<file path="config.mk">
export PLATFORM = ihp-sg13g2
export DESIGN_NAME = io_ready_gen
export DESIGN_NICKNAME = d
export VERILOG_FILES = /design/src/rtl/io_ready_gen_pkg.sv /design/src/rtl/io_port_slot.sv /design/src/rtl/io_ready_gen.sv
export SDC_FILE = /design/constraint.sdc
export NUM_CORES = 1
export LEC_CHECK = 0
export ABC_AREA = 0
export ABC_CLOCK_PERIOD_IN_PS = 1700
export BUFFER_PORTS_ARGS = -buffer_cell sg13g2_buf_2
export CORE_MARGIN = 25
export CORE_UTILIZATION = 54
export CTS_BUF_LIST = sg13g2_buf_4
export DETAILED_ROUTE_END_ITERATION = 7
export GPL_ROUTABILITY_DRIVEN = 1
export MAX_ROUTING_LAYER = Metal4
export PLACE_DENSITY = 0.91
export RECOVER_POWER = 50
export SYNTH_ARGS = -nofsm -noshare
export SYNTH_HDL_FRONTEND = slang
export SYNTH_SLANG_ARGS = --single-unit
</file>
<file path="constraint.sdc">
create_clock -name clock -period 1.7 [get_ports clock]
set_input_delay 0.51 -clock clock [delete_from_list [all_inputs] [get_ports clock]]
set_output_delay 0.51 -clock clock [all_outputs]
set_load 0.005 [all_outputs]
</file>
<file path="src/rtl/io_ready_gen_pkg.sv">
// rtl/io_ready_gen_pkg.sv - shared widths and bus-slicing helpers for io_ready_gen
package io_ready_gen_pkg;

   localparam int STALL_COUNT_WIDTH = 32;

   // Minimum index width able to address count ports
   function automatic int port_idx_width(input int count);
      return (count <= 1) ? 1 : $clog2(count);
   endfunction

   // Port p of a flattened data bus lives at [word_lsb(p, w) +: w]
   function automatic int word_lsb(input int port, input int width);
      return port * width;
   endfunction

endpackage

</file>
<file path="src/rtl/io_port_slot.sv">
// rtl/io_port_slot.sv - one I/O port: input buffer/flag and output buffer/flag with external handshakes
module io_port_slot
#(
   parameter int WORD_WIDTH = 36
)
(
   input  logic                  clock,
   input  logic                  reset_n,
   input  logic                  ext_in_wren,
   input  logic [WORD_WIDTH-1:0] ext_in_data,
   input  logic                  ext_out_ack,
   input  logic                  rd_commit,
   input  logic                  wr_commit,
   input  logic [WORD_WIDTH-1:0] wr_data,
   output logic                  in_full,
   output logic [WORD_WIDTH-1:0] in_buf,
   output logic                  out_full,
   output logic [WORD_WIDTH-1:0] out_buf
);

   // Input side: thread read drains the slot; producer fills it only while empty
   always_ff @(posedge clock or negedge reset_n) begin
      if (!reset_n) begin
         in_full <= 1'b0;
         in_buf  <= '0;
      end else if (rd_commit) begin
         in_full <= 1'b0;
      end else if (ext_in_wren && !in_full) begin
         in_full <= 1'b1;
         in_buf  <= ext_in_data;
      end
   end

   // Output side: thread write fills the slot only while empty; consumer ack drains it
   always_ff @(posedge clock or negedge reset_n) begin
      if (!reset_n) begin
         out_full <= 1'b0;
         out_buf  <= '0;
      end else if (wr_commit) begin
         out_full <= 1'b1;
         out_buf  <= wr_data;
      end else if (ext_out_ack && out_full) begin
         out_full <= 1'b0;
      end
   end

endmodule

</file>
<file path="src/rtl/io_ready_gen.sv">
// rtl/io_ready_gen.sv - per-port I/O handshake stage producing IO_ready; optional IO_READY_GEN_STALL_COUNT_EN adds stall_count
module io_ready_gen
   import io_ready_gen_pkg::*;
#(
   parameter int WORD_WIDTH      = 36,
   parameter int PORT_COUNT      = 4,
   parameter int PORT_ADDR_WIDTH = 2
)
(
   input  logic                             clock,
   input  logic                             reset_n,
   input  logic                             rd_en,
   input  logic [PORT_ADDR_WIDTH-1:0]       rd_port,
   input  logic                             wr_en,
   input  logic [PORT_ADDR_WIDTH-1:0]       wr_port,
   input  logic [WORD_WIDTH-1:0]            wr_data,
   output logic                             io_ready,
   output logic [WORD_WIDTH-1:0]            rd_data,
   input  logic [PORT_COUNT-1:0]            ext_in_wren,
   input  logic [PORT_COUNT*WORD_WIDTH-1:0] ext_in_data,
   output logic [PORT_COUNT-1:0]            ext_in_ready,
   output logic [PORT_COUNT-1:0]            ext_out_valid,
   output logic [PORT_COUNT*WORD_WIDTH-1:0] ext_out_data,
   input  logic [PORT_COUNT-1:0]            ext_out_ack
`ifdef IO_READY_GEN_STALL_COUNT_EN
   ,
   output logic [STALL_COUNT_WIDTH-1:0]     stall_count
`endif
);

   // Every encodable index gets an entry; indices without a real port read as not ready
   localparam int IDX_COUNT = 1 << PORT_ADDR_WIDTH;

   logic [PORT_COUNT-1:0] in_full;
   logic [PORT_COUNT-1:0] out_full;
   logic [WORD_WIDTH-1:0] in_buf [PORT_COUNT];
   logic [IDX_COUNT-1:0]  in_avail_idx;
   logic [IDX_COUNT-1:0]  out_free_idx;
   logic [WORD_WIDTH-1:0] in_buf_idx [IDX_COUNT];
   logic                  rd_ok;
   logic                  wr_ok;
   logic                  ready;

   assign ext_in_ready  = ~in_full;
   assign ext_out_valid = out_full;

   for (genvar g = 0; g < IDX_COUNT; g++) begin : g_idx
      if (g < PORT_COUNT) begin : g_real
         assign in_avail_idx[g] = in_full[g];
         assign out_free_idx[g] = ~out_full[g];
         assign in_buf_idx[g]   = in_buf[g];
      end else begin : g_pad
         assign in_avail_idx[g] = 1'b0;
         assign out_free_idx[g] = 1'b0;
         assign in_buf_idx[g]   = '0;
      end
   end

   // Both accesses must be able to complete on pre-edge flags, or neither commits
   assign rd_ok = !rd_en || in_avail_idx[rd_port];
   assign wr_ok = !wr_en || out_free_idx[wr_port];
   assign ready = rd_ok && wr_ok;

   for (genvar p = 0; p < PORT_COUNT; p++) begin : g_slot
      io_port_slot #(
         .WORD_WIDTH (WORD_WIDTH)
      ) u_slot (
         .clock       (clock),
         .reset_n     (reset_n),
         .ext_in_wren (ext_in_wren[p]),
         .ext_in_data (ext_in_data[word_lsb(p, WORD_WIDTH) +: WORD_WIDTH]),
         .ext_out_ack (ext_out_ack[p]),
         .rd_commit   (ready && rd_en && (rd_port == PORT_ADDR_WIDTH'(p))),
         .wr_commit   (ready && wr_en && (wr_port == PORT_ADDR_WIDTH'(p))),
         .wr_data     (wr_data),
         .in_full     (in_full[p]),
         .in_buf      (in_buf[p]),
         .out_full    (out_full[p]),
         .out_buf     (ext_out_data[word_lsb(p, WORD_WIDTH) +: WORD_WIDTH])
      );
   end

   // Register the ready term for the Controller and capture read data on commit
   always_ff @(posedge clock or negedge reset_n) begin
      if (!reset_n) begin
         io_ready <= 1'b1;
         rd_data  <= '0;
      end else begin
         io_ready <= ready;
         if (ready && rd_en) begin
            rd_data <= in_buf_idx[rd_port];
         end
      end
   end

`ifdef IO_READY_GEN_STALL_COUNT_EN
   // Count cycles registered as stalls, holding at all-ones
   always_ff @(posedge clock or negedge reset_n) begin
      if (!reset_n) begin
         stall_count <= '0;
      end else if (!ready && (stall_count != '1)) begin
         stall_count <= stall_count + 1'b1;
      end
   end
`endif

endmodule

</file>
==> results of run 1 <==
-- cell families after synthesis --
family                 Yosys count
AOI/OAI and AO/OA                9
buffers and inverters           69
and+or+nand+nor                 26
muxes                          362
DFF                            333
-- final cells by class --
cell class	instances	area [um2]	share of cell area [%]
Sequential cell	333	16310	54.58
Multi-Input combinational cell	397	7619	25.49
Timing Repair Buffer	527	4779	15.99
Clock buffer	65	943.5	3.156
Clock inverter	28	159.7	0.5342
Inverter	14	76.20	0.2549
-- registers in the layout, indices dropped and copies added (netlist names) --
| name | count |
|---|---|
| rd_data | 36 |
| g_slot.u_slot.out_buf | 144 |
| io_ready | 1 |
| g_slot.u_slot.in_buf | 144 |
| g_slot.u_slot.in_full | 4 |
| g_slot.u_slot.out_full | 4 |
-- cell usage after synthesis --
cell	n	share of area (%)
buf_2	4	0.15
inv_1	14	0.30
a22oi_1	5	0.22
buf_16	12	2.2
mux2_1	326	24
buf_8	5	0.47
nand2_1	2	0.058
nor2b_2	1	0.051
buf_4	6	0.35
dfrbpq_1	333	65
nand2b_1	2	0.073
nor2_1	6	0.17
buf_1	28	0.81
mux4_1	36	5.5
nand4_1	6	0.26
nor2b_1	3	0.11
o21ai_1	4	0.15
and4_1	1	0.058
nand3_1	1	0.036
and2_1	4	0.15
-- critical path, cell delays in order --
cell and delay [ns]:
buf_2 0.07, mux2_1 0.16, a22oi_1 0.15, buf_1 0.14
nand4_1 0.17, buf_4 0.15, buf_4 0.10, mux2_1 0.16
-- through the flow --
stage	cell area, um2	hold slack (ns)
2_1_floorplan	25000	0.2827
3_3_place_gp	28990	0.3024
3_5_place_dp	28990	0.3092
4_1_cts	30090	0.2182
5_1_grt	29890	0.1821
6_report	29890	0.2481
-- cells in the final DEF (no fill, tap or decap), drive strengths merged --
cell | synthesis | final
mux2 | 326 | 326
inv | 14 | 42
and4 | 1 | 1
o21ai | 4 | 4
and2 | 4 | 4
mux4 | 36 | 36
a22oi | 5 | 5
nor2 | 6 | 6
buf | 55 | 592
nand3 | 1 | 1
nand4 | 6 | 6
nand2 | 2 | 2
nor2b | 4 | 4
nand2b | 2 | 2
dfrbpq | 333 | 333
-- power by group through the flow --
stage	clock network (W)	logic, W	registers (W)
after global routing	0.00354	0.00384	0.0147
after detailed placement	0	0.00363	0.0146
final	0.00326	0.00356	0.0145
after floorplan	0	0.00180	0.0143
after CTS	0.00325	0.00363	0.0145
after global placement	0	0.00351	0.0145
-- metal layers --
layer	wire length [um]	share of wire, %
Metal2	31690	55
Metal3	24610	43
Metal4	1315	2.3
Metal5	0	0
-- final timing paths --
path	from	endpoint	slack, ns	depth (start not counted)
min in group asynchronous	reset_n	g_slot[0].u_slot.in_buf[22]	0.44	1
worst min-delay path	ext_out_ack[1]	g_slot[1].u_slot.out_full	0.25	2
worst min register to register	g_slot[2].u_slot.out_full	g_slot[2].u_slot.out_full	0.32	2
max in group asynchronous	reset_n	g_slot[0].u_slot.out_full	0.43	4
worst max register to register	g_slot[3].u_slot.out_full	g_slot[0].u_slot.out_buf[20]	0.37	7
worst max-delay path	wr_port[1]	g_slot[0].u_slot.out_buf[20]	0.34	8
==> flow_summary.ini, run 1 <==
[global_route]
grt_pass1_wl_mm = 80.81
grt_use_metal3_pct = 16.18
grt_max_degree = 9
grt_busiest_layer = Metal2
grt.overflow.total = 0
use_metal2_pct = 26.44
antenna_found_initial = 0
gr-usage-metal4_pct = 0.2602
grt_pass1_vias = 9486
grt_usage_pct = 14.45

[critical_path]
critPathCaptureType = flip-flop
worstSetupStartpointType = primary input
crit_type = in2reg
critPathMaxFanout = 6
crit_required_ns = 1.96
arrival_ns = 1.62

[drt]
avgRoutedWirePerCell_um = 42.24
drc_errors = 0
drt-initial-drc-count = 560
vias = 8559
drt_wl_total_mm = 57.62
antenna_left = 0
routed_via_density = 6.275
drt_pass1_iterations = 4

[timing]
worst_pin_slew_ns = 0.3034
finalCritPeriodShare_pct = 80.07
period_needed_ns = 1.361
finalHoldViolations = 0
skew_ns = 0.01755
rsz0062_at_grt = no
fin_ws_ns = 0.3388
relSlewSlack_pct = 87.90
max_freq_ghz = 0.7347
maxSlewViolCount = 0
drv_fanout = 0
setup_viol = 0
tns_ns = 0

[final_layout]
drive_above_1_share_pct = 36.22
fin_util_pct = 65.81
nFillCells = 1971
final_cell_count_no_fill = 1364
areaGrowthSynthToFinish_pct = 19.58
fin_nets = 1532
antennaDiodeCount = 0

[die]
fp-row-count = 56
chipHeight_um = 265.2
core_um2 = 45420
io_pins = 385
start_util_pct = 55.04
die_area_um2 = 70300
tap_cells = 0
die_width_um = 265.2

[yosys]
netlist_area_um2 = 25000
synthCells = 799
ys_types = 20
synth_compound_area_share_pct = 0.3622
yosys_register_bits = 333
syn_avg_cell_area_um2 = 31.29
yosys.area_share.simple_pct = 0.9654
yosysWarnings = 1
synth_fp_nets = 995
seq_area_frac_synth_pct = 65.26
synth-xor-area-share_pct = 0
synth_comb_area_leader = multiplexers
synthMuxAreaShare_pct = 29.15

[outcome]
status = complete, no violations

[run]
cap_violations = 0

[placement]
portBuffers = 384
place_inst = 1271
place_congestion = 0.7512
dp_slack_ns = -0.04548
hpwl_mm = 47.25

[cts]
post-cts-setup-buffer-count = 0
cts_buffers = 63
clock_sinks = 333
cts_root_buffer = buf_4
cts_resized = 0
cts.clk_slew.worst_paths_ns = 0.05
clock_latency_ns = 0.39
cts-htree-levels = 3
hold_buffers = 0
clockBufferDepth = 3
cts_tree = built

[pwr]
power_w = 0.02131
p_int_w = 0.01732
p_leak_nw = 1207
p_seq_share_pct = 68.0
clock_power_share_pct = 15.3
switching_share_pct = 18.71
p_per_area_nw_per_um2 = 713.1
p_sw_w = 0.003988
peakVddDrop_mv = 4.127
combPwrFrac_pct = 16.7

[worst_hold_path]
hold_class = in2reg
(Power assumes the default switching activity.)
==> run 2, diff against run 1 <==
--- a/config.mk
+++ b/config.mk
@@ -6,15 +6,15 @@
 export NUM_CORES = 1
 export LEC_CHECK = 0
 export ABC_AREA = 0
-export ABC_CLOCK_PERIOD_IN_PS = 1700
+export ABC_CLOCK_PERIOD_IN_PS = 1220
 export BUFFER_PORTS_ARGS = -buffer_cell sg13g2_buf_2
 export CORE_MARGIN = 25
-export CORE_UTILIZATION = 54
+export CORE_UTILIZATION = 49
 export CTS_BUF_LIST = sg13g2_buf_4
 export DETAILED_ROUTE_END_ITERATION = 7
 export GPL_ROUTABILITY_DRIVEN = 1
 export MAX_ROUTING_LAYER = Metal4
-export PLACE_DENSITY = 0.91
+export PLACE_DENSITY = 0.88
 export RECOVER_POWER = 50
 export SYNTH_ARGS = -nofsm -noshare
 export SYNTH_HDL_FRONTEND = slang
==> constraint.sdc (replaced) <==
create_clock -name clock -period 1.22 [get_ports clock]
set_input_delay 0.366 -clock clock [delete_from_list [all_inputs] [get_ports clock]]
set_output_delay 0.366 -clock clock [all_outputs]
set_load 0.005 [all_outputs]
==> run 2 against run 1 <==
The flow now finishes with violations (setup timing). Total power grew 41%. Global-route usage shrank 0.99 points. Core utilization down 3.4 points. Non-clock buffer count rose by 52. Critical endpoint is now g_slot[0].u_slot.out_buf[1]. Largest cell class unchanged. Highest routed layer unchanged.
==> flow_summary.ini, run 2 (synthesis gave the netlist of run 1 again) <==
[cts]
clockBufferDepth = 3
cts-htree-levels = 3
cts.clk_slew.worst_paths_ns = 0.05
cts_buffers = 65
cts_root_buffer = buf_4
clock_latency_ns = 0.40
hold_buffers = 0
cts_tree = built
clock_sinks = 333

[drt]
routed_via_density = 6.230
drt-initial-drc-count = 436
drt_wl_total_mm = 58.82
antenna_left = 0
avgRoutedWirePerCell_um = 41.08
vias = 8922
drc_errors = 0
drt_pass1_iterations = 5

[global_route]
grt.overflow.total = 0
grt_pass1_wl_mm = 83.53
grt_usage_pct = 13.46
grt_pass1_vias = 9724
grt_max_degree = 9
antenna_found_initial = 0

[placement]
hpwl_mm = 47.42
portBuffers = 384
place_congestion = 0.7459
place_inst = 1304
dp_slack_ns = -0.4360
placed_area_um2 = 29670

[timing]
period_needed_ns = 1.251
max_freq_ghz = 0.7992
whs_ns = 0.1003
worst_pin_slew_ns = 0.3054
finalHoldViolations = 0
skew_ns = 0.01259
finalCritPeriodShare_pct = 102.6
setup_viol = 105
fin_ws_ns = -0.03130
drv_fanout = 0
maxSlewViolCount = 0
rsz0062_at_grt = yes
relSlewSlack_pct = 87.82

[final_layout]
antennaDiodeCount = 0
final_cell_mix = 410 x buf_2, 331 x dfrbpq_1, 326 x mux2_1
fin_area_um2 = 31340
final_cell_count_no_fill = 1432
top_regs = g_slot.u_slot.in_buf x144, g_slot.u_slot.out_buf x144, rd_data x36
layout_commonest_cell = buf_2
areaGrowthSynthToFinish_pct = 25.39
drive_above_1_share_pct = 37.71
fin_nets = 1586

[critical_path]
arrival_ns = 1.52
crit_required_ns = 1.49
critPathCaptureType = flip-flop
critPathMaxFanout = 7
crit_type = reg2reg
worstSetupStartpointType = flip-flop

[die]
start_util_pct = 49.79
core_um2 = 50210
chipHeight_um = 275.9
io_pins = 385
die_width_um = 275.9
fp-row-count = 59
tap_cells = 0
die_area_um2 = 76100

[worst_hold_path]
hold_class = in2reg

[outcome]
status = finished, violations left
violations = setup timing

[pwr]
p_per_area_nw_per_um2 = 961.9
p_leak_nw = 1453
peakVddDrop_mv = 9.746

[run]
cap_violations = 0
## run 2: cell count changes in the layout (fill, tap and decap cells not counted), sizes merged
cell  delta
buf     +52
inv     +16
## run 2: routing by layer
| layer | vias up | GRT usage, % | routed length [um] |
|---|---|---|---|
| Metal5 | - | - | 0 |
| Metal4 | 0 | 0.4096 | 1756 |
| Metal3 | 164 | 14.46 | 24290 |
| Metal2 | 4316 | 25.24 | 32780 |
| Metal1 | 4442 | - | - |
## run 2: cell type report
cell class	count	area, um2
multi-input combinational	397	7619
clock buffer	65	943.5
inverter	14	78.02
fill	2241	18860
timing repair buffer	579	6118
clock inverter	44	268.5
sequential	333	16320
## run 2: path summary, 6_finish.rpt
kind / slack [ns] / end / cells after the start / from
hold / removal: 0.10 / g_slot[2].u_slot.out_full / 2 / ext_out_ack[2]
max in group asynchronous: 0.08 / g_slot[0].u_slot.out_buf[32] / 5 / reset_n
min in group asynchronous: 0.44 / g_slot[3].u_slot.out_buf[34] / 2 / reset_n
hold reg to reg: 0.32 / g_slot[1].u_slot.out_buf[16] / 1 / g_slot[1].u_slot.out_buf[16]
setup reg to reg: -0.03 / g_slot[0].u_slot.out_buf[1] / 8 / g_slot[3].u_slot.out_full
setup / recovery: -0.03 / g_slot[0].u_slot.out_buf[1] / 8 / g_slot[3].u_slot.out_full
## run 2: where the power goes
group / internal, W / switching (W)
Combinational: 0.00331 / 0.00187
Sequential: 0.0190 / 0.00126
Clock: 0.00209 / 0.00265
Total: 0.0244 / 0.00577
## run 2: timing repair
item | CTS | global route
pin swaps | 1 | 5
setup endpoints to repair | 177 | 179
gates resized for setup | 9 | 44
setup buffers | 3 | 18
## run 2: critical path, stage by stage (launching register included)
cell and delay [ns]:
dfrbpq_2 0.20, mux2_1 0.11, a22oi_1 0.10, buf_2 0.12, buf_8 0.08, nand4_1 0.12, buf_8 0.16, buf_16 0.09
mux2_1 0.13
## run 2: through the flow
step	power, W	TNS (ns)	utilization [%]
6_report	0.03015	-1.461	62.43
5_1_grt	0.03124	-11.17	62.43
4_1_cts	0.03017	-0.02796	61.72
3_5_place_dp	0.02554	-70.32	59.10
3_3_place_gp	0.02527	-60.81	59.03
2_1_floorplan	0.02251	-20.22	-
